## config.mk

```make
export PLATFORM = asap7
export DESIGN_NAME = ram_arbiter
export DESIGN_NICKNAME = d
export VERILOG_FILES = /design/src/rtl/ram_arbiter.sv
export SDC_FILE = /design/constraint.sdc
export NUM_CORES = 1
export LEC_CHECK = 0
export BUFFER_PORTS_ARGS = -buffer_cell BUFx2_ASAP7_75t_R
export CAP_MARGIN = 20
export CORE_AREA = 0.8 0.8 9.9 10.1
export CORNER = WC
export DETAILED_ROUTE_END_ITERATION = 6
export DIE_AREA = 0 0 10.7 10.9
export GPL_TIMING_DRIVEN = 1
export PLACE_DENSITY = 0.88
export REMOVE_ABC_BUFFERS = 1
export SLEW_MARGIN = 20
export SYNTH_ARGS = -nofsm -noshare
export SYNTH_HDL_FRONTEND = slang
export SYNTH_SLANG_ARGS = --single-unit
```

## constraint.sdc

```tcl
# times in ps, capacitances in fF
create_clock -name clk -period 400 [get_ports clk]
set_clock_uncertainty 15 [all_clocks]
set_input_delay 0 -clock clk [delete_from_list [all_inputs] [get_ports clk]]
set_output_delay 0 -clock clk [all_outputs]
set_load 0.5 [all_outputs]
```

## src/rtl/ram_arbiter.sv

```systemverilog
// Two-master arbiter for the single data-RAM port: core (C) has priority, while D is
// guaranteed a grant after MAX_WAIT consecutive losses. Read data is routed back to its owner.
module ram_arbiter #(
  parameter int unsigned AW       = 32,
  parameter int unsigned DW       = 32,
  parameter int unsigned MAX_WAIT = 4
) (
  input  logic            clk,
  input  logic            rst_n,
  input  logic            c_req,
  input  logic            c_we,
  input  logic [AW-1:0]   c_addr,
  input  logic [DW/8-1:0] c_sel,
  input  logic [DW-1:0]   c_wdata,
  output logic            c_ack,
  output logic            c_stall,
  output logic            c_rvalid,
  output logic [DW-1:0]   c_rdata,
  input  logic            d_req,
  input  logic            d_we,
  input  logic [AW-1:0]   d_addr,
  input  logic [DW/8-1:0] d_sel,
  input  logic [DW-1:0]   d_wdata,
  output logic            d_ack,
  output logic            d_rvalid,
  output logic [DW-1:0]   d_rdata,
  output logic            ram_ce,
  output logic            ram_we,
  output logic [AW-1:0]   ram_addr,
  output logic [DW/8-1:0] ram_sel,
  output logic [DW-1:0]   ram_wdata,
  input  logic [DW-1:0]   ram_rdata
);

  localparam int unsigned CW = 4;

  typedef enum logic [1:0] {IDLE, RD_C, RD_D} state_t;

  state_t        state_q, state_d;
  logic [CW-1:0] wait_q, wait_d;
  logic          wait_full;
  logic          c_gnt, d_gnt;

  assign wait_full = (wait_q == CW'(MAX_WAIT));

  // Grant and RAM-port mux; grants are forced low while reset is asserted
  always_comb begin
    d_gnt     = rst_n & d_req & (~c_req | wait_full);
    c_gnt     = rst_n & c_req & ~d_gnt;
    ram_ce    = 1'b0;
    ram_we    = 1'b0;
    ram_addr  = '0;
    ram_sel   = '0;
    ram_wdata = '0;
    if (d_gnt) begin
      ram_ce    = 1'b1;
      ram_we    = d_we;
      ram_addr  = d_addr;
      ram_sel   = d_sel;
      ram_wdata = d_wdata;
    end else if (c_gnt) begin
      ram_ce    = 1'b1;
      ram_we    = c_we;
      ram_addr  = c_addr;
      ram_sel   = c_sel;
      ram_wdata = c_wdata;
    end
  end

  assign c_ack   = c_gnt;
  assign d_ack   = d_gnt;
  assign c_stall = c_req & ~c_gnt;

  // Next-state: starvation counter and read-return owner
  always_comb begin
    wait_d  = '0;
    state_d = IDLE;
    if (d_req && !d_gnt) begin
      wait_d = wait_full ? wait_q : wait_q + CW'(1);
    end
    if (c_gnt && !c_we) begin
      state_d = RD_C;
    end else if (d_gnt && !d_we) begin
      state_d = RD_D;
    end
  end

  always_ff @(posedge clk or negedge rst_n) begin
    if (!rst_n) begin
      state_q <= IDLE;
      wait_q  <= '0;
    end else begin
      state_q <= state_d;
      wait_q  <= wait_d;
    end
  end

  assign c_rvalid = (state_q == RD_C);
  assign d_rvalid = (state_q == RD_D);
  assign c_rdata  = c_rvalid ? ram_rdata : '0;
  assign d_rdata  = d_rvalid ? ram_rdata : '0;

endmodule

```

## asap7_excerpts/config.mk

```make
# From asap7/config.mk (excerpt)
# A value set with ?= is a default, which the design's own settings replace.
export DONT_USE_CELLS          = *x1p*_ASAP7* *xp*_ASAP7*
export DONT_USE_CELLS          += SDF* ICG*
export IO_PLACER_H             ?= M4
export IO_PLACER_V             ?= M5
export MIN_ROUTING_LAYER       ?= M2
export MIN_CLK_ROUTING_LAYER   ?= M4
export MAX_ROUTING_LAYER       ?= M7
```

## asap7_excerpts/tech.lef

```lef
# From asap7/lef/asap7_tech_1x_201209.lef (excerpt)
LAYER M2
  TYPE ROUTING ;
  DIRECTION HORIZONTAL ;
  WIDTH 0.018 ;
  PITCH 0.045 0.036 ;
END M2
LAYER M3
  TYPE ROUTING ;
  DIRECTION VERTICAL ;
  PITCH 0.036 ;
  WIDTH 0.018 ;
END M3
LAYER M4
  TYPE ROUTING ;
  DIRECTION HORIZONTAL ;
  PITCH 0.048 ;
  WIDTH 0.024 ;
END M4
LAYER M5
  TYPE ROUTING ;
  DIRECTION VERTICAL ;
  PITCH 0.048 ;
  WIDTH 0.024 ;
END M5
LAYER M6
  TYPE ROUTING ;
  DIRECTION HORIZONTAL ;
  PITCH 0.064 ;
  WIDTH 0.032 ;
END M6
LAYER M7
  TYPE ROUTING ;
  DIRECTION VERTICAL ;
  PITCH 0.064 ;
  WIDTH 0.032 ;
  TYPE ROUTING ;
  DIRECTION VERTICAL ;
END M7
# From asap7/lef/asap7sc7p5t_28_R_1x_220121a.lef (excerpt)
SITE asap7sc7p5t
  CLASS CORE ;
  SIZE 0.054 BY 0.270 ;
END asap7sc7p5t
```

## asap7_excerpts/setRC.tcl

```tcl
# From asap7/setRC.tcl (excerpt)
# Resistance in kohm and capacitance in fF, per um of wire. Final timing uses extracted values instead.
set_layer_rc -layer M2 -resistance 4.62311E-02 -capacitance 1.84542E-01
set_layer_rc -layer M3 -resistance 3.63251E-02 -capacitance 1.53955E-01
set_layer_rc -layer M4 -resistance 2.03083E-02 -capacitance 1.89434E-01
set_layer_rc -layer M5 -resistance 1.93005E-02 -capacitance 1.71593E-01
set_layer_rc -layer M6 -resistance 1.18619E-02 -capacitance 1.76146E-01
set_layer_rc -layer M7 -resistance 1.25311E-02 -capacitance 1.47030E-01
set_wire_rc -signal -resistance 3.23151E-02 -capacitance 1.73323E-01
set_wire_rc -clock -resistance 5.13971E-02 -capacitance 1.44549E-01
```

## asap7_excerpts/cells.lib

```liberty
/* An excerpt, not the whole library; the values are those that the flow read. It holds, for a
   selection of cell families, the type with the most instances after synthesis (run 1). Some cells
   of the worst setup path after synthesis (run 1) are included. Some of that path's arcs have their
   delay table, with only the index points near the path's slews and loads. Where several tables fit
   an arc's edges, the slowest sets its delay; tables that set no delay on this path are left out.
   The other tables are samples, cut to their first index points. Units and nominal conditions, the
   same in each file, are given once. Other cells, attributes and tables are omitted. */
/* asap7/lib/NLDM/asap7sc7p5t_AO_RVT_SS_nldm_211120.lib.gz */
library (asap7sc7p5t_AO_RVT_SS_nldm_211120) {
  delay_model : table_lookup;
  capacitive_load_unit (1,ff);
  leakage_power_unit : "1pW";
  time_unit : "1ps";
  voltage_unit : "1V";
  input_threshold_pct_fall : 50;
  input_threshold_pct_rise : 50;
  nom_temperature : 100;
  nom_voltage : 0.63;
  output_threshold_pct_fall : 50;
  output_threshold_pct_rise : 50;
  slew_lower_threshold_pct_fall : 10;
  slew_lower_threshold_pct_rise : 10;
  slew_upper_threshold_pct_fall : 90;
  slew_upper_threshold_pct_rise : 90;
  operating_conditions (PVT_0P63V_100C) {
    process : 1;
    temperature : 100;
    voltage : 0.63;
  }
  lu_table_template (delay_template_7x7_x1) {
    variable_1 : input_net_transition;
    variable_2 : total_output_net_capacitance;
  }
  power_lut_template (power_template_7x7_x1) {
    variable_1 : input_transition_time;
    variable_2 : total_output_net_capacitance;
  }
  cell (AO33x2_ASAP7_75t_R) {
    area : 0.1458;
    leakage_power () {
      value : 2544.54;
    }
    pin (Y) {
      direction : output;
      function : "(A1 * A2 * A3) + (B1 * B2 * B3)";
      timing () {
        related_pin : "B2";
        timing_sense : positive_unate;
        timing_type : combinational;
        when : "(A1 * A2 * !A3 * B1 * B3)";
        cell_fall (delay_template_7x7_x1) {
          index_1 ("10, 20");
          index_2 ("1.44, 2.88");
          values ( \
            "60.455, 67.0173", \
            "63.1767, 69.7491" \
          );
        }
      }
      internal_power () {
        related_pin : "B3";
        when : "(!A1 * !A2 * !A3 * B1 * B2)";
        rise_power (power_template_7x7_x1) {
          index_1 ("5, 10, 20");
          index_2 ("1.44, 2.88, 5.76");
          values ( \
            "0.13868, 0.142821, 0.147887", \
            "0.138071, 0.141542, 0.146458", \
            "0.135482, 0.139137, 0.144472" \
          );
        }
      }
    }
    pin (A1) {
      direction : input;
      capacitance : 0.457158;
      rise_capacitance : 0.454522;
      fall_capacitance : 0.457158;
    }
    pin (A2) {
      direction : input;
      capacitance : 0.395074;
      rise_capacitance : 0.395074;
      fall_capacitance : 0.392174;
    }
    pin (A3) {
      direction : input;
      capacitance : 0.428775;
      rise_capacitance : 0.428775;
      fall_capacitance : 0.424403;
    }
    pin (B1) {
      direction : input;
      capacitance : 0.49015;
      rise_capacitance : 0.49015;
      fall_capacitance : 0.490097;
    }
    pin (B2) {
      direction : input;
      capacitance : 0.432394;
      rise_capacitance : 0.432394;
      fall_capacitance : 0.427358;
    }
    pin (B3) {
      direction : input;
      capacitance : 0.453133;
      rise_capacitance : 0.453133;
      fall_capacitance : 0.447244;
    }
  }
}
/* asap7/lib/NLDM/asap7sc7p5t_INVBUF_RVT_SS_nldm_220122.lib.gz */
library (asap7sc7p5t_INVBUF_RVT_SS_nldm_211120) {
  lu_table_template (delay_template_7x7_x1) {
    variable_1 : input_net_transition;
    variable_2 : total_output_net_capacitance;
  }
  cell (BUFx12f_ASAP7_75t_R) {
    area : 0.26244;
    pin (Y) {
      direction : output;
      function : "A";
      timing () {
        related_pin : "A";
        timing_sense : positive_unate;
        timing_type : combinational;
        cell_fall (delay_template_7x7_x1) {
          index_1 ("5, 10, 20");
          index_2 ("5.76, 11.52");
          values ( \
            "23.6918, 27.183", \
            "25.4986, 28.969", \
            "29.0593, 32.5401" \
          );
        }
      }
    }
    pin (A) {
      direction : input;
      capacitance : 2.17579;
      rise_capacitance : 2.17579;
      fall_capacitance : 2.17482;
    }
  }
  cell (BUFx2_ASAP7_75t_R) {
    area : 0.0729;
    leakage_power () {
      value : 1885.9;
    }
    pin (Y) {
      direction : output;
      function : "A";
    }
    pin (A) {
      direction : input;
      capacitance : 0.5065;
      rise_capacitance : 0.5065;
      fall_capacitance : 0.506375;
    }
  }
}
/* asap7/lib/NLDM/asap7sc7p5t_SEQ_RVT_SS_nldm_220123.lib */
library (asap7sc7p5t_SEQ_RVT_SS_nldm_220123) {
  lu_table_template (delay_template_7x7) {
    variable_1 : input_net_transition;
    variable_2 : total_output_net_capacitance;
  }
  cell (DFFASRHQNx1_ASAP7_75t_R) {
    area : 0.37908;
    pin (QN) {
      direction : output;
      function : "IQN";
      timing () {
        related_pin : "CLK";
        timing_sense : non_unate;
        timing_type : rising_edge;
        cell_rise (delay_template_7x7) {
          index_1 ("5, 10");
          index_2 ("1.44, 2.88, 5.76");
          values ( \
            "83.5419, 97.0244, 119.339", \
            "85.3986, 98.8772, 121.191" \
          );
        }
      }
    }
    pin (CLK) {
      direction : input;
      capacitance : 0.433982;
      rise_capacitance : 0.433982;
      fall_capacitance : 0.433396;
    }
    pin (D) {
      direction : input;
      capacitance : 0.527811;
      rise_capacitance : 0.527811;
      fall_capacitance : 0.521693;
    }
    pin (RESETN) {
      direction : input;
      capacitance : 0.704025;
      rise_capacitance : 0.704025;
      fall_capacitance : 0.701066;
    }
    pin (SETN) {
      direction : input;
      capacitance : 1.02641;
      rise_capacitance : 1.02641;
      fall_capacitance : 1.0259;
    }
    ff (IQN,IQNN) {
      clear : "!SETN";
      clocked_on : "CLK";
      next_state : "!D";
      preset : "!RESETN";
    }
  }
}
/* asap7/lib/NLDM/asap7sc7p5t_SIMPLE_RVT_SS_nldm_211120.lib.gz */
library (asap7sc7p5t_SIMPLE_RVT_SS_nldm_211120) {
  lu_table_template (delay_template_7x7_x1) {
    variable_1 : input_net_transition;
    variable_2 : total_output_net_capacitance;
  }
  cell (AND3x1_ASAP7_75t_R) {
    area : 0.08748;
    leakage_power () {
      value : 1507.8;
    }
    pin (Y) {
      direction : output;
      function : "(A * B * C)";
    }
    pin (A) {
      direction : input;
      capacitance : 0.548668;
      rise_capacitance : 0.547046;
      fall_capacitance : 0.548668;
    }
    pin (B) {
      direction : input;
      capacitance : 0.511133;
      rise_capacitance : 0.511133;
      fall_capacitance : 0.501984;
    }
    pin (C) {
      direction : input;
      capacitance : 0.510343;
      rise_capacitance : 0.510343;
      fall_capacitance : 0.499426;
    }
  }
  cell (NAND2x1_ASAP7_75t_R) {
    area : 0.08748;
    pin (Y) {
      direction : output;
      function : "(!A) + (!B)";
      timing () {
        related_pin : "B";
        timing_sense : negative_unate;
        timing_type : combinational;
        cell_fall (delay_template_7x7_x1) {
          index_1 ("40, 80");
          index_2 ("0.72, 1.44, 2.88");
          values ( \
            "17.6222, 22.6604, 30.5918", \
            "22.5577, 29.4689, 40.4363" \
          );
        }
      }
    }
    pin (A) {
      direction : input;
      capacitance : 0.924899;
      rise_capacitance : 0.924899;
      fall_capacitance : 0.89242;
    }
    pin (B) {
      direction : input;
      capacitance : 0.924444;
      rise_capacitance : 0.924352;
      fall_capacitance : 0.924444;
    }
  }
  cell (OR5x2_ASAP7_75t_R) {
    area : 0.13122;
    pin (Y) {
      direction : output;
      function : "(A) + (B) + (C) + (D) + (E)";
      timing () {
        related_pin : "E";
        timing_sense : positive_unate;
        timing_type : combinational;
        cell_fall (delay_template_7x7_x1) {
          index_1 ("10, 20, 40");
          index_2 ("2.88, 5.76, 11.52");
          values ( \
            "95.9939, 108.587, 128.456", \
            "97.9336, 110.562, 130.399", \
            "101.055, 113.648, 133.509" \
          );
        }
      }
    }
    pin (A) {
      direction : input;
      capacitance : 0.482378;
      rise_capacitance : 0.482378;
      fall_capacitance : 0.475361;
    }
    pin (B) {
      direction : input;
      capacitance : 0.432073;
      rise_capacitance : 0.428502;
      fall_capacitance : 0.432073;
    }
    pin (C) {
      direction : input;
      capacitance : 0.430421;
      rise_capacitance : 0.424835;
      fall_capacitance : 0.430421;
    }
    pin (D) {
      direction : input;
      capacitance : 0.432765;
      rise_capacitance : 0.425255;
      fall_capacitance : 0.432765;
    }
    pin (E) {
      direction : input;
      capacitance : 0.470521;
      rise_capacitance : 0.460639;
      fall_capacitance : 0.470521;
    }
  }
}
```

Use of the excerpt's cells after synthesis (run 1)
instances and area
  cell              count  total area (um2)
  AO33x2            69     10.060
  AND3x1            67     5.861
  BUFx2             40     2.916
  DFFASRHQNx1       6      2.274
  NAND2x1           2      0.175
  BUFx12f           1      0.262
  OR5x2             1      0.131
  other types (18)  33     3.149
  all cells         219    24.830

Worst setup path after synthesis (run 1), arc by arc
No wires, ideal clock.

launch
  path type = register to output
  launch clock arrival = 0.0 ps

arc by arc
  cell         arc        edges         input slew (ps)  output load (fF)  arc delay (ps)  output arrival (ps)
  DFFASRHQNx1  CLK to QN  rise to rise  0.0              4.03              104.1           104.1
  NAND2x1      B to Y     rise to fall  77.6             1.47              29.3            133.4
  OR5x2        E to Y     fall to fall  33.7             3.65              103.4           236.9
  BUFx6f       A to Y     fall to fall  45.5             6.02              40.8            277.6
  BUFx12f      A to Y     fall to fall  18.4             4.27              27.6            305.2
  AO33x2       B2 to Y    fall to fall  11.5             0.50              56.6            361.8

end of the path
  data arrival time = 361.8 ps
  data required time = 385.0 ps
  slack = 23.2 ps

==> load_flow_metrics.sql, run 1 <==
INSERT INTO impl_metrics (metric_group, metric, value, unit) VALUES
('outcome', 'status', 'finished with violations', ''),
('outcome', 'violated_checks', 'negative setup slack', ''),
('drt', 'viasPerCell', '7.48', ''),
('cts', 'clock_insertion_delay_at_the_later_pin_of_the_skew_report', '52', 'ps'),
('layout', 'syn2layout_area_growth', '101', '%'),
('drt', 'drt_drc_violations_left', '0', ''),
('cts', 'post_cts.repair.setup_buffers', '0', ''),
('sta', 'tightestPinTransition', '170', 'ps'),
('sta', 'fmax', '2270', 'MHz'),
('critical_path', 'reg2reg_to', 'state_q[1]$_DFF_PN0_', ''),
('die', 'start_util', '29.8', '%'),
('drt', 'antenna_violating_nets_post_route', '0', ''),
('critical_path', 'required', '385', 'ps'),
('cts', 'cts.reportedPaths.clkPinSlew', '18', 'ps'),
('placed_design', 'port_buffers', '312', ''),
('drt', 'm3_length', '623', 'um'),
('power_and_ir_drop', 'max-vdd-ir-drop', '0.746', 'mV'),
('yosys', 'yosys.cell_types.count', '25', ''),
('cts', 'cts_sinks', '6', ''),
('critical_path', 'timing.setup.critical_path_class', 'flip-flop to primary output', ''),
('drt', 'avg_wl_per_cell', '2.36', 'um'),
('yosys', 'syn_inst', '219', ''),
('run', 'count_of_max_cap_constraint_violations', '0', ''),
('placed_design', 'dpl.hpwl', '1.12', 'mm'),
('cts', 'cts_htree_levels', '1', ''),
('drt', 'wl_m2', '329', 'um'),
('global_route', 'first_global_vias', '4070', ''),
('global_route', 'grt_start_max_net_pins', '55', ''),
('drt', 'first_pass_iters', '4', ''),
('die', 'die-area', '117', 'sq um'),
('drt', 'num_vias', '4390', ''),
('drt', 'wl_m4', '327', 'um'),
('cts', 'numCtsBuffers', '3', ''),
('sta', 'final_period_minus_worst_setup_slack', '440', 'ps'),
('critical_path', 'cp-endpoint', 'ram_wdata[9]', ''),
('placed_design', 'gp_routability_congestion', '0.606', ''),
('layout', 'drive_gt1_share', '81.9', '%'),
('global_route', 'groute.usage.overall', '13.3', '%'),
('sta', 'timing_hold_violations_final', '0', ''),
('worst_hold_path', 'hold_class', 'primary input to flip-flop', ''),
('yosys', 'synth_area_per_cell', '0.113', 'sq um'),
('critical_path', 'worst-r2r-setup-slack', '53', 'ps'),
('yosys', 'synth.ff_latch_count', '6', ''),
('drt', 'drt-total-wl', '1.38', 'mm'),
('sta', 'setup_viol', '70', ''),
('yosys', 'biggest_area_consumer_among_synthesized_cells', 'AO33x2_ASAP7_75t_R', ''),
('cts', 'clk_path_buf_depth', '2', ''),
('yosys', 'syn-cell-area', '24.8', 'sq um'),
('global_route', 'grt_remaining_overflow', '0', ''),
('critical_path', 'cell_depth_of_the_worst_flop_to_flop_path', '5', ''),
('yosys', 'total_number_of_yosys_warnings', '1', ''),
('sta', 'timing.slew.headroom', '47.0', '%'),
('sta', 'min_period_over_period', '110', '%'),
('sta', 'setup_repair_after_global_routing_missed_its_margin', 'true', ''),
('yosys', 'netlist_top_cells_area', 'AO33x2_ASAP7_75t_R 41%, AND3x1_ASAP7_75t_R 24%, BUFx2_ASAP7_75t_R 12%', ''),
('sta', 'layout_setup_ws', '-40.0', 'ps'),
('placed_design', 'pre_cts_ws', '20.8', 'ps'),
('layout', 'fin_nets', '695', ''),
('critical_path', 'end_kind', 'primary output', ''),
('power_and_ir_drop', 'power.leakage', '778', 'nW'),
('layout', 'antenna_cells_inserted', '0', ''),
('critical_path', 'cp-startpoint', 'wait_q[1]$_DFFE_PN0P_', ''),
('die', 'core-area', '83.3', 'sq um'),
('critical_path', 'worstPathMaxFanout', '44', ''),
('yosys', 'synthDominantCellAreaShare', '40.5', '%'),
('critical_path', 'critPathArrivalTime', '425', 'ps'),
('critical_path', 'crit_path_start_kind', 'flip-flop', ''),
('die', 'die_h', '10.9', 'um'),
('cts', 'tritoncts', 'built', ''),
('die', 'boundaryPins', '313', ''),
('drt', 'first_iter_violations', '172', ''),
('die', 'die_width', '10.7', 'um'),
('sta', 'totalNegativeSetupSlack', '-2122', 'ps'),
('die', 'core.rowCount', '34', ''),
('global_route', 'wire_length_of_the_first_global_routing_pass', '2.01', 'mm'),
('sta', 'final_max_slew_viol_count', '0', ''),
('critical_path', 'worst_r2r_startpoint', 'wait_q[2]$_DFFE_PN0P_', ''),
('power_and_ir_drop', 'cellPowerDensity', '1980', 'mW/mm^2'),
('cts', 'root_cell_of_the_clock_tree', 'BUFx2_ASAP7_75t_R', ''),
('layout', 'stdcell_count', '587', ''),
('yosys', 'ys_seq_area_share', '9.16', '%'),
('placed_design', 'place_inst', '576', '');
[through the flow]
stage                     utilization [%]  hold WS (ps)  cell area, sq um  total power [mW]
final                                59.9          2.51              49.9            0.0987
after global routing                 59.9          1.00              49.9             0.102
after CTS                            59.9         0.573              49.9            0.0981
after detailed placement             57.4         -6.51              47.8            0.0822
after global placement               57.4         -6.57              47.8            0.0813
after floorplan                         -         -43.2              21.5            0.0378
[where the power goes]
part           total (mW)  switching, mW  internal, mW
Combinational      0.0784         0.0283        0.0493
Sequential        0.00970       0.000403       0.00928
Clock              0.0106        0.00465       0.00590
Total              0.0987         0.0334        0.0645
[final cells by class]
| cell class | instances | area [sq um] |
|---|---|---|
| Clock buffer | 3 | 0.219 |
| Fill cell | 436 | 33.4 |
| Inverter | 9 | 0.423 |
| Multi-Input combinational cell | 159 | 18.5 |
| Sequential cell | 6 | 2.27 |
| Tap cell | 68 | 1.98 |
| Tie cell | 6 | 0.262 |
| Timing Repair Buffer | 336 | 26.3 |
[Yosys cell counts]
cell type,instances
AO33x2_ASAP7_75t_R,69
AND2x2_ASAP7_75t_R,8
INVx1_ASAP7_75t_R,8
XNOR2x2_ASAP7_75t_R,1
OR3x1_ASAP7_75t_R,1
OA211x2_ASAP7_75t_R,1
OA21x2_ASAP7_75t_R,1
XOR2x2_ASAP7_75t_R,1
TIEHIx1_ASAP7_75t_R,1
INVx3_ASAP7_75t_R,1
AOI21x1_ASAP7_75t_R,1
AND4x1_ASAP7_75t_R,1
BUFx2_ASAP7_75t_R,40
AOI211x1_ASAP7_75t_R,1
OR2x2_ASAP7_75t_R,1
OR5x2_ASAP7_75t_R,1
OR4x2_ASAP7_75t_R,1
BUFx4f_ASAP7_75t_R,1
OAI21x1_ASAP7_75t_R,1
DFFASRHQNx1_ASAP7_75t_R,6
BUFx12f_ASAP7_75t_R,1
AND3x1_ASAP7_75t_R,67
AO31x2_ASAP7_75t_R,1
BUFx6f_ASAP7_75t_R,2
NAND2x1_ASAP7_75t_R,2
[worst max-delay path: stages (launching register included)]
cell and delay (ps):
DFFASRHQNx1_ASAP7_75t_R 91, NAND2x1_ASAP7_75t_R 25, OR5x2_ASAP7_75t_R 101, BUFx12f_ASAP7_75t_R 42
AO33x2_ASAP7_75t_R 71, BUFx3_ASAP7_75t_R 30
[per-layer routing]
| metal | track usage (%) | share of wire (%) | vias up |
|---|---|---|---|
| M6 | 0 | 0 | 0 |
| M5 | 5.11 | 7.5 | 0 |
| M4 | 11.0 | 24 | 139 |
| M1 | - | - | 1557 |
| M2 | 22.3 | 24 | 2057 |
| M3 | 26.9 | 45 | 637 |
| M7 | 0 | 0 | - |
[how the worst min path moves through the flow]
stage	slack, ps	endpoint	cells after the start	startpoint
floorplan	-43	state_q[0]$_DFF_PN0_	0	rst_n
global placement	-7	state_q[0]$_DFF_PN0_	1	rst_n
detailed placement	-7	state_q[1]$_DFF_PN0_	1	rst_n
CTS	0.6	wait_q[1]$_DFFE_PN0P_	4	d_req
global route	1	wait_q[2]$_DFFE_PN0P_	3	c_req
finish	3	wait_q[1]$_DFFE_PN0P_	4	d_req
[sequential cells by signal, summed over array words and instances, names as in the netlist]
name and flops:
wait_q 4, state_q 2
[cells in the final DEF, fill, tap and decap left out, drive strengths merged]
master       n
AND2         8
XNOR2        1
AOI21        1
AND3        67
AND4         1
OAI21        1
AOI211       1
INV          9
OA211        1
OA21         1
BUF        339
AO31         1
TIEHI        6
OR5          1
XOR2         1
AO33        69
OR2          1
OR4          1
OR3          1
NAND2        2
DFFASRHQN    6
[repair_timing]
item	4_1_cts	5_1_grt
pin swaps	0	1
gates resized for setup	77	1
endpoints found under the setup margin	70	70
hold buffers	8	0
hold endpoints to repair	11	0
[cell families (layout without fill, tap and decap cells)]
family	after synthesis	count (layout)	share of synthesized area, %
simple gates	82	82	29.2
compound gates	75	75	44.0
buf+inv	53	348	16.1
flops	6	6	9.16
xor+xnor	2	2	1.29
other cells	1	6	0.176
Power figures use the tool's default switching activity.
==> run 2: changes to the inputs <==
--- a/config.mk
+++ b/config.mk
@@ -7,12 +7,12 @@
 export LEC_CHECK = 0
 export BUFFER_PORTS_ARGS = -buffer_cell BUFx2_ASAP7_75t_R
 export CAP_MARGIN = 20
-export CORE_AREA = 0.8 0.8 9.9 10.1
+export CORE_MARGIN = 0.75
+export CORE_UTILIZATION = 28
 export CORNER = WC
 export DETAILED_ROUTE_END_ITERATION = 6
-export DIE_AREA = 0 0 10.7 10.9
 export GPL_TIMING_DRIVEN = 1
-export PLACE_DENSITY = 0.88
+export PLACE_DENSITY_LB_ADDON = 0.12
 export REMOVE_ABC_BUFFERS = 1
 export SLEW_MARGIN = 20
 export SYNTH_ARGS = -nofsm -noshare
==> constraint.sdc (replaced) <==
# times in ps, capacitances in fF
create_clock -name clk -period 375 [get_ports clk]
set_clock_uncertainty 15 [all_clocks]
set_input_delay 0 -clock clk [delete_from_list [all_inputs] [get_ports clk]]
set_output_delay 0 -clock clk [all_outputs]
set_load 0.5 [all_outputs]
==> run 2 against run 1 <==
The run still ends with negative setup slack unresolved; die area up 2.2%; total power up 9.2%; global-route usage down 0.24 points; sequential power up 6%; design area up 2.7%; worst setup slack worse by 23 ps; critical path type unchanged; largest cell class unchanged; highest routed layer unchanged.
==> load_flow_metrics.sql, run 2 (synthesized netlist as in run 1, its figures left out) <==
INSERT INTO impl_metrics (metric_group, metric, value, unit) VALUES
('sta', 'setup_viol', '71', ''),
('cts', 'cts_htree_levels', '1', ''),
('placed_design', 'place_inst', '580', ''),
('global_route', 'first_global_vias', '4148', ''),
('power_and_ir_drop', 'report.power.total', '108', 'uW'),
('layout', 'num-fill-cells', '503', ''),
('global_route', 'grt_remaining_overflow', '0', ''),
('layout', 'syn2layout_area_growth', '106', '%'),
('worst_hold_path', 'hold_class', 'primary input to async pin', ''),
('layout', 'top_register_by_number_of_flip_flops', 'wait_q', ''),
('die', 'core-area', '86.3', 'sq um'),
('layout', 'layout.cells.most_common', 'BUFx2_ASAP7_75t_R', ''),
('die', 'die_h', '10.9', 'um'),
('drt', 'm3_length', '651', 'um'),
('layout', 'most-common-layout-cells', '264 x BUFx2_ASAP7_75t_R, 73 x BUFx3_ASAP7_75t_R, 69 x AO33x2_ASAP7_75t_R, 67 x AND3x1_ASAP7_75t_R, 11 x BUFx6f_ASAP7_75t_R', ''),
('placed_design', 'gp_routability_congestion', '0.640', ''),
('critical_path', 'end_kind', 'primary output', ''),
('placed_design', 'placement.cell_area', '48.4', 'sq um'),
('drt', 'viasPerCell', '7.37', ''),
('die', 'boundaryPins', '313', ''),
('layout', 'final_design_area_no_fill', '51.3', 'sq um'),
('outcome', 'status', 'finished with violations', ''),
('power_and_ir_drop', 'cellPowerDensity', '2100', 'mW/mm^2'),
('power_and_ir_drop', 'power.leakage', '811', 'nW'),
('critical_path', 'crit_path_start_kind', 'flip-flop', ''),
('sta', 'fmax', '2280', 'MHz'),
('drt', 'antenna_violating_nets_post_route', '0', ''),
('layout', 'largest_reg_flops', '4', ''),
('drt', 'wl_m2', '404', 'um'),
('drt', 'drt_drc_violations_left', '0', ''),
('drt', 'num_vias', '4408', ''),
('critical_path', 'worst_r2r_startpoint', 'wait_q[0]$_DFFE_PN0P_', ''),
('layout', 'layout_top_registers', 'wait_q (4), state_q (2)', ''),
('power_and_ir_drop', 'max-vdd-ir-drop', '0.668', 'mV'),
('sta', 'totalNegativeSetupSlack', '-4003', 'ps'),
('critical_path', 'worstPathCellList', 'INVx3, OR5x2, BUFx12f, AO33x2, BUFx3', ''),
('critical_path', 'cp_slowest_cell', 'OR5x2_ASAP7_75t_R', ''),
('outcome', 'violated_checks', 'negative setup slack', ''),
('drt', 'drt-total-wl', '1.45', 'mm'),
('sta', 'tightestPinTransition', '170', 'ps'),
('sta', 'final_max_slew_viol_count', '0', ''),
('critical_path', 'critical-path-top-delay-family', 'simple AND/OR/NAND/NOR gates', ''),
('drt', 'first_pass_iters', '4', ''),
('die', 'start_util', '28.8', '%'),
('sta', 'timing.slew.headroom', '47.0', '%'),
('cts', 'root_cell_of_the_clock_tree', 'BUFx2_ASAP7_75t_R', ''),
('layout', 'drive_gt1_share', '82.3', '%'),
('cts', 'tritoncts', 'built', ''),
('cts', 'numCtsBuffers', '3', ''),
('layout', 'fin_nets', '706', ''),
('critical_path', 'cp_num_buf_inv', '3', ''),
('sta', 'layout_setup_ws', '-62.8', 'ps'),
('sta', 'timing_hold_violations_final', '0', ''),
('critical_path', 'reg2reg_to', 'state_q[1]$_DFF_PN0_', ''),
('drt', 'first_iter_violations', '221', ''),
('cts', 'cts_sinks', '6', ''),
('placed_design', 'dpl.hpwl', '1.15', 'mm'),
('critical_path', 'critPathArrivalTime', '423', 'ps'),
('critical_path', 'worst_path_largest_cell_delay', '109', 'ps'),
('drt', 'avg_wl_per_cell', '2.42', 'um'),
('run', 'count_of_max_cap_constraint_violations', '0', ''),
('layout', 'antenna_cells_inserted', '0', ''),
('global_route', 'groute.usage.overall', '13.1', '%'),
('layout', 'stdcell_count', '598', ''),
('global_route', 'wire_length_of_the_first_global_routing_pass', '2.05', 'mm'),
('cts', 'clk_path_buf_depth', '2', ''),
('global_route', 'grt_start_max_net_pins', '57', ''),
('critical_path', 'worstPathMaxFanout', '30', ''),
('critical_path', 'required', '360', 'ps'),
('sta', 'min_period_over_period', '117', '%'),
('drt', 'wl_m4', '250', 'um'),
('critical_path', 'worst-r2r-setup-slack', '18', 'ps'),
('die', 'core.rowCount', '34', ''),
('die', 'die-area', '119', 'sq um'),
('layout', 'final_core_util', '59.4', '%'),
('cts', 'clock_insertion_delay_at_the_later_pin_of_the_skew_report', '53', 'ps'),
('cts', 'cts.reportedPaths.clkPinSlew', '20', 'ps'),
('critical_path', 'timing.setup.critical_path_class', 'flip-flop to primary output', ''),
('sta', 'final_period_minus_worst_setup_slack', '438', 'ps'),
('sta', 'setup_repair_after_global_routing_missed_its_margin', 'true', ''),
('die', 'die_width', '10.9', 'um'),
('critical_path', 'cell_depth_of_the_worst_flop_to_flop_path', '4', ''),
('placed_design', 'port_buffers', '312', '');
==> run 2: cell count changes in the layout (fill, tap and decap cells not counted) <==
cell	change
AND2x2_ASAP7_75t_R	-1
AND2x4_ASAP7_75t_R	+1
BUFx3_ASAP7_75t_R	-2
BUFx6f_ASAP7_75t_R	+7
BUFx2_ASAP7_75t_R	+6
==> run 2: layer usage <==
| layer | global-route usage, % | share of wire, % | vias to the layer above |
|---|---|---|---|
| M3 | 24.9 | 45 | 528 |
| M4 | 8.53 | 17 | 178 |
| M5 | 6.20 | 9.9 | 0 |
| M2 | 24.7 | 28 | 2123 |
| M6 | 0 | 0 | 0 |
| M7 | 0 | 0 | - |
| M1 | - | - | 1579 |
==> run 2: through the flow <==
| stage | setup slack, ps | hold slack, ps |
|---|---|---|
| floorplan | -108 | -43.2 |
| finish | -62.8 | 3.99 |
| global route | -71.1 | 5.24 |
| detailed placement | -0.125 | 17.4 |
| CTS | -60.5 | 3.25 |
| global placement | 2.13 | 16.7 |
==> run 2: area by class of cell <==
cell class | instances | area [sq um] | area share [%]
Tie cell | 6 | 0.262 | 0.512
Tap cell | 68 | 1.98 | 3.87
Clock buffer | 3 | 0.219 | 0.427
Inverter | 9 | 0.423 | 0.825
Multi-Input combinational cell | 159 | 18.6 | 36.2
Timing Repair Buffer | 347 | 27.5 | 53.7
Sequential cell | 6 | 2.27 | 4.44
==> run 2: what timing repair did <==
| item | in CTS | in global routing |
|---|---|---|
| setup endpoints to repair | 70 | 70 |
| resized for setup | 0 | 83 |
| cloned | 0 | 2 |
| pin swaps | 0 | 2 |
| setup buffers | 0 | 4 |
| hold endpoints to repair | 11 | 0 |
| hold buffers | 9 | 0 |
==> run 2: tightest hold or removal path: stages <==
cell and delay [ps]:
BUFx2_ASAP7_75t_R 19, BUFx2_ASAP7_75t_R 24, BUFx2_ASAP7_75t_R 24, BUFx2_ASAP7_75t_R 46
==> run 2: how the worst max path moves through the flow <==
stage                          start             to  slack, ps  cells after the start
2_1_floorplan   state_q[1]$_DFF_PN0_       d_rvalid       -108                      2
3_3_place_gp   wait_q[1]$_DFFE_PN0P_  ram_wdata[27]          2                      5
3_5_place_dp   wait_q[3]$_DFFE_PN0P_   ram_wdata[8]       -0.1                      5
4_1_cts        wait_q[1]$_DFFE_PN0P_   ram_wdata[8]        -61                      5
5_1_grt        wait_q[0]$_DFFE_PN0P_    ram_addr[7]        -71                      5
6_report       wait_q[0]$_DFFE_PN0P_    ram_addr[7]        -63                      5
==> run 2: power by group <==
part,leakage (nW),internal (mW),total (mW),switching [mW]
logic,796,0.0543,0.0860,0.0309
registers,11.6,0.00990,0.0103,0.000431
clock network,2.83,0.00630,0.0115,0.00517
total,811,0.0705,0.108,0.0365
==> run 3: changes to the inputs <==
--- a/config.mk
+++ b/config.mk
@@ -6,13 +6,15 @@
 export NUM_CORES = 1
 export LEC_CHECK = 0
 export BUFFER_PORTS_ARGS = -buffer_cell BUFx2_ASAP7_75t_R
-export CAP_MARGIN = 20
+export CAP_MARGIN = 10
+export CORE_ASPECT_RATIO = 0.5
 export CORE_MARGIN = 0.75
 export CORE_UTILIZATION = 28
 export CORNER = WC
 export DETAILED_ROUTE_END_ITERATION = 6
 export GPL_TIMING_DRIVEN = 1
 export PLACE_DENSITY_LB_ADDON = 0.12
+export RECOVER_POWER = 50
 export REMOVE_ABC_BUFFERS = 1
 export SLEW_MARGIN = 20
 export SYNTH_ARGS = -nofsm -noshare
==> run 3 against run 2 <==
The run still ends with negative setup slack unresolved; total power rose by 4.1%; first-iteration DRC count decreased by 1.8%; utilization fell by 0.54 points; sequential power about the same; routed wire length decreased by 12%; clock-buffer cell count unchanged; die area is 1.5% higher; critical path type unchanged; largest cell class unchanged; highest routed layer is now M6.
==> load_flow_metrics.sql, run 3 (synthesized netlist as in run 1, its figures left out) <==
INSERT INTO impl_metrics (metric_group, metric, value, unit) VALUES
('critical_path', 'cp-endpoint', 'ram_addr[26]', ''),
('layout', 'layout.cells.most_common', 'BUFx2_ASAP7_75t_R', ''),
('placed_design', 'port_buffers', '312', ''),
('critical_path', 'timing.setup.critical_path_class', 'flip-flop to primary output', ''),
('layout', 'syn2layout_area_growth', '104', '%'),
('layout', 'most-common-layout-cells', '263 x BUFx2_ASAP7_75t_R, 76 x BUFx3_ASAP7_75t_R, 69 x AO33x2_ASAP7_75t_R, 67 x AND3x1_ASAP7_75t_R, 7 x BUFx6f_ASAP7_75t_R', ''),
('cts', 'tritoncts', 'built', ''),
('die', 'boundaryPins', '313', ''),
('sta', 'worst_hold_slack', '3.66', 'ps'),
('sta', 'timing_hold_violations_final', '0', ''),
('placed_design', 'pre_cts_ws', '2.24', 'ps'),
('drt', 'drt-total-wl', '1.28', 'mm'),
('power_and_ir_drop', 'max-vdd-ir-drop', '0.785', 'mV'),
('sta', 'tightestPinTransition', '133', 'ps'),
('cts', 'numCtsBuffers', '3', ''),
('cts', 'clock_insertion_delay_at_the_later_pin_of_the_skew_report', '65', 'ps'),
('outcome', 'status', 'finished with violations', ''),
('cts', 'cts_sinks', '6', ''),
('critical_path', 'required', '360', 'ps'),
('sta', 'fmax', '2250', 'MHz'),
('drt', 'drt_drc_violations_left', '0', ''),
('drt', 'avg_wl_per_cell', '2.21', 'um'),
('cts', 'clk_path_buf_depth', '2', ''),
('critical_path', 'reg2reg_to', 'wait_q[3]$_DFFE_PN0P_', ''),
('global_route', 'first_global_vias', '4103', ''),
('power_and_ir_drop', 'power.leakage', '805', 'nW'),
('placed_design', 'dpl.hpwl', '993', 'um'),
('global_route', 'groute.usage.overall', '11.8', '%'),
('critical_path', 'worst_r2r_startpoint', 'wait_q[1]$_DFFE_PN0P_', ''),
('layout', 'top_register_by_number_of_flip_flops', 'wait_q', ''),
('drt', 'antenna_violating_nets_post_route', '0', ''),
('cts', 'root_cell_of_the_clock_tree', 'BUFx4_ASAP7_75t_R', ''),
('cts', 'cts.reportedPaths.clkPinSlew', '17', 'ps'),
('layout', 'multi_input_comb_area', '18.6', 'sq um'),
('run', 'count_of_max_cap_constraint_violations', '0', ''),
('sta', 'final_period_minus_worst_setup_slack', '445', 'ps'),
('outcome', 'violated_checks', 'negative setup slack', ''),
('critical_path', 'critPathArrivalTime', '430', 'ps'),
('drt', 'first_iter_violations', '217', ''),
('placed_design', 'gp_routability_congestion', '0.596', ''),
('critical_path', 'cell_depth_of_the_worst_flop_to_flop_path', '5', ''),
('layout', 'fin_nets', '707', ''),
('layout', 'drive_gt1_share', '82.7', '%'),
('critical_path', 'worst-r2r-setup-slack', '27', 'ps'),
('sta', 'layout_setup_ws', '-69.6', 'ps'),
('layout', 'antenna_cells_inserted', '0', ''),
('critical_path', 'worstPathMaxFanout', '45', ''),
('layout', 'seq_area', '2.27', 'sq um'),
('layout', 'largest_reg_flops', '4', ''),
('cts', 'cts_htree_levels', '1', ''),
('sta', 'final_max_slew_viol_count', '0', ''),
('die', 'core.rowCount', '24', ''),
('die', 'core-area', '86.1', 'sq um'),
('sta', 'min_period_over_period', '119', '%'),
('global_route', 'wire_length_of_the_first_global_routing_pass', '1.87', 'mm'),
('die', 'die_width', '14.8', 'um'),
('drt', 'num_vias', '4297', ''),
('critical_path', 'crit_path_start_kind', 'flip-flop', ''),
('critical_path', 'end_kind', 'primary output', ''),
('sta', 'setup_repair_after_global_routing_missed_its_margin', 'true', ''),
('layout', 'layout_top_registers', 'wait_q (4), state_q (2)', ''),
('critical_path', 'cp-startpoint', 'wait_q[0]$_DFFE_PN0P_', ''),
('die', 'die_h', '8.16', 'um'),
('sta', 'setup_viol', '70', ''),
('drt', 'first_pass_iters', '4', ''),
('global_route', 'grt_start_max_net_pins', '54', ''),
('worst_hold_path', 'hold_class', 'primary input to flip-flop', ''),
('drt', 'viasPerCell', '7.42', ''),
('sta', 'timing.slew.headroom', '58.4', '%'),
('power_and_ir_drop', 'cellPowerDensity', '2210', 'mW/mm^2'),
('die', 'die-area', '121', 'sq um'),
('layout', 'num-fill-cells', '541', ''),
('die', 'start_util', '28.8', '%'),
('global_route', 'grt_remaining_overflow', '0', '');
-- run 3: cell count changes in the layout (fill, tap and decap cells not counted) --
cell,delta
BUFx6f_ASAP7_75t_R,-4
BUFx3_ASAP7_75t_R,+3
BUFx4_ASAP7_75t_R,+3
INVx1_ASAP7_75t_R,-2
AND2x2_ASAP7_75t_R,-1
AND2x4_ASAP7_75t_R,+1
BUFx2_ASAP7_75t_R,-1
INVx2_ASAP7_75t_R,+1
INVx3_ASAP7_75t_R,+1
-- run 3: per-stage QoR --
| step | instance area (sq um) | power [mW] | setup TNS (ps) | std cells | utilization, % |
|---|---|---|---|---|---|
| 5_1_grt | 50.7 | 0.117 | -4788 | 579 | 58.9 |
| 6_report | 50.7 | 0.112 | -4255 | 579 | 58.9 |
| 4_1_cts | 50.6 | 0.112 | -4057 | 579 | 58.8 |
| 3_5_place_dp | 47.4 | 0.0874 | 0 | 559 | 55.0 |
| 3_3_place_gp | 47.4 | 0.0874 | 0 | 559 | 55.0 |
| 2_1_floorplan | 21.5 | 0.0403 | -9826 | 180 | - |
-- run 3: power by group --
| group | internal (mW) | switching, mW | leakage [nW] |
|---|---|---|---|
| combinational | 0.0548 | 0.0296 | 788 |
| sequential | 0.00990 | 0.000471 | 11.6 |
| clock | 0.0112 | 0.00548 | 4.95 |
| total | 0.0759 | 0.0355 | 805 |
-- run 3: area by class of cell --
class / count / share of cell area, %
tap: 48 / 2.76
multi-input combinational: 159 / 36.7
sequential: 6 / 4.49
clock buffer: 3 / 0.604
inverter: 9 / 0.920
timing repair buffer: 348 / 54.0
tie: 6 / 0.518
-- run 3: how the worst min path moves through the flow --
stage / from / cells past startpoint / endpoint / slack (ps)
2_1_floorplan: rst_n / 0 / state_q[0]$_DFF_PN0_ / -43
3_3_place_gp: rst_n / 1 / state_q[1]$_DFF_PN0_ / -18
3_5_place_dp: rst_n / 1 / state_q[0]$_DFF_PN0_ / -18
4_1_cts: d_req / 4 / wait_q[2]$_DFFE_PN0P_ / 4
5_1_grt: d_req / 4 / wait_q[2]$_DFFE_PN0P_ / 4
6_report: d_req / 4 / wait_q[2]$_DFFE_PN0P_ / 4
-- run 3: worst max-delay path, cell delays in order, from the launching register on --
cell and delay (ps):
DFFASRHQNx1_ASAP7_75t_R 96, INVx3_ASAP7_75t_R 16, OR5x2_ASAP7_75t_R 98, BUFx12f_ASAP7_75t_R 42, AO33x2_ASAP7_75t_R 70, BUFx3_ASAP7_75t_R 30
-- run 3: what timing repair did --
action | 4_1_cts | 5_1_grt
hold buffers | 13 | 0
setup endpoints to repair | 70 | 130
gates cloned | 2 | 0
endpoints found under the hold margin | 11 | 0
gates resized for setup | 87 | 6
setup buffers | 2 | 0
pin swaps | 2 | 1
-- run 3: routing by layer --
layer  wire length [um]  track usage [%]  share of wire, %
M7                    0                0                 0
M6                   11             1.25              0.86
M5                  148             8.04                12
M4                  236             7.50                18
M3                  513             19.8                40
M2                  371             22.3                29
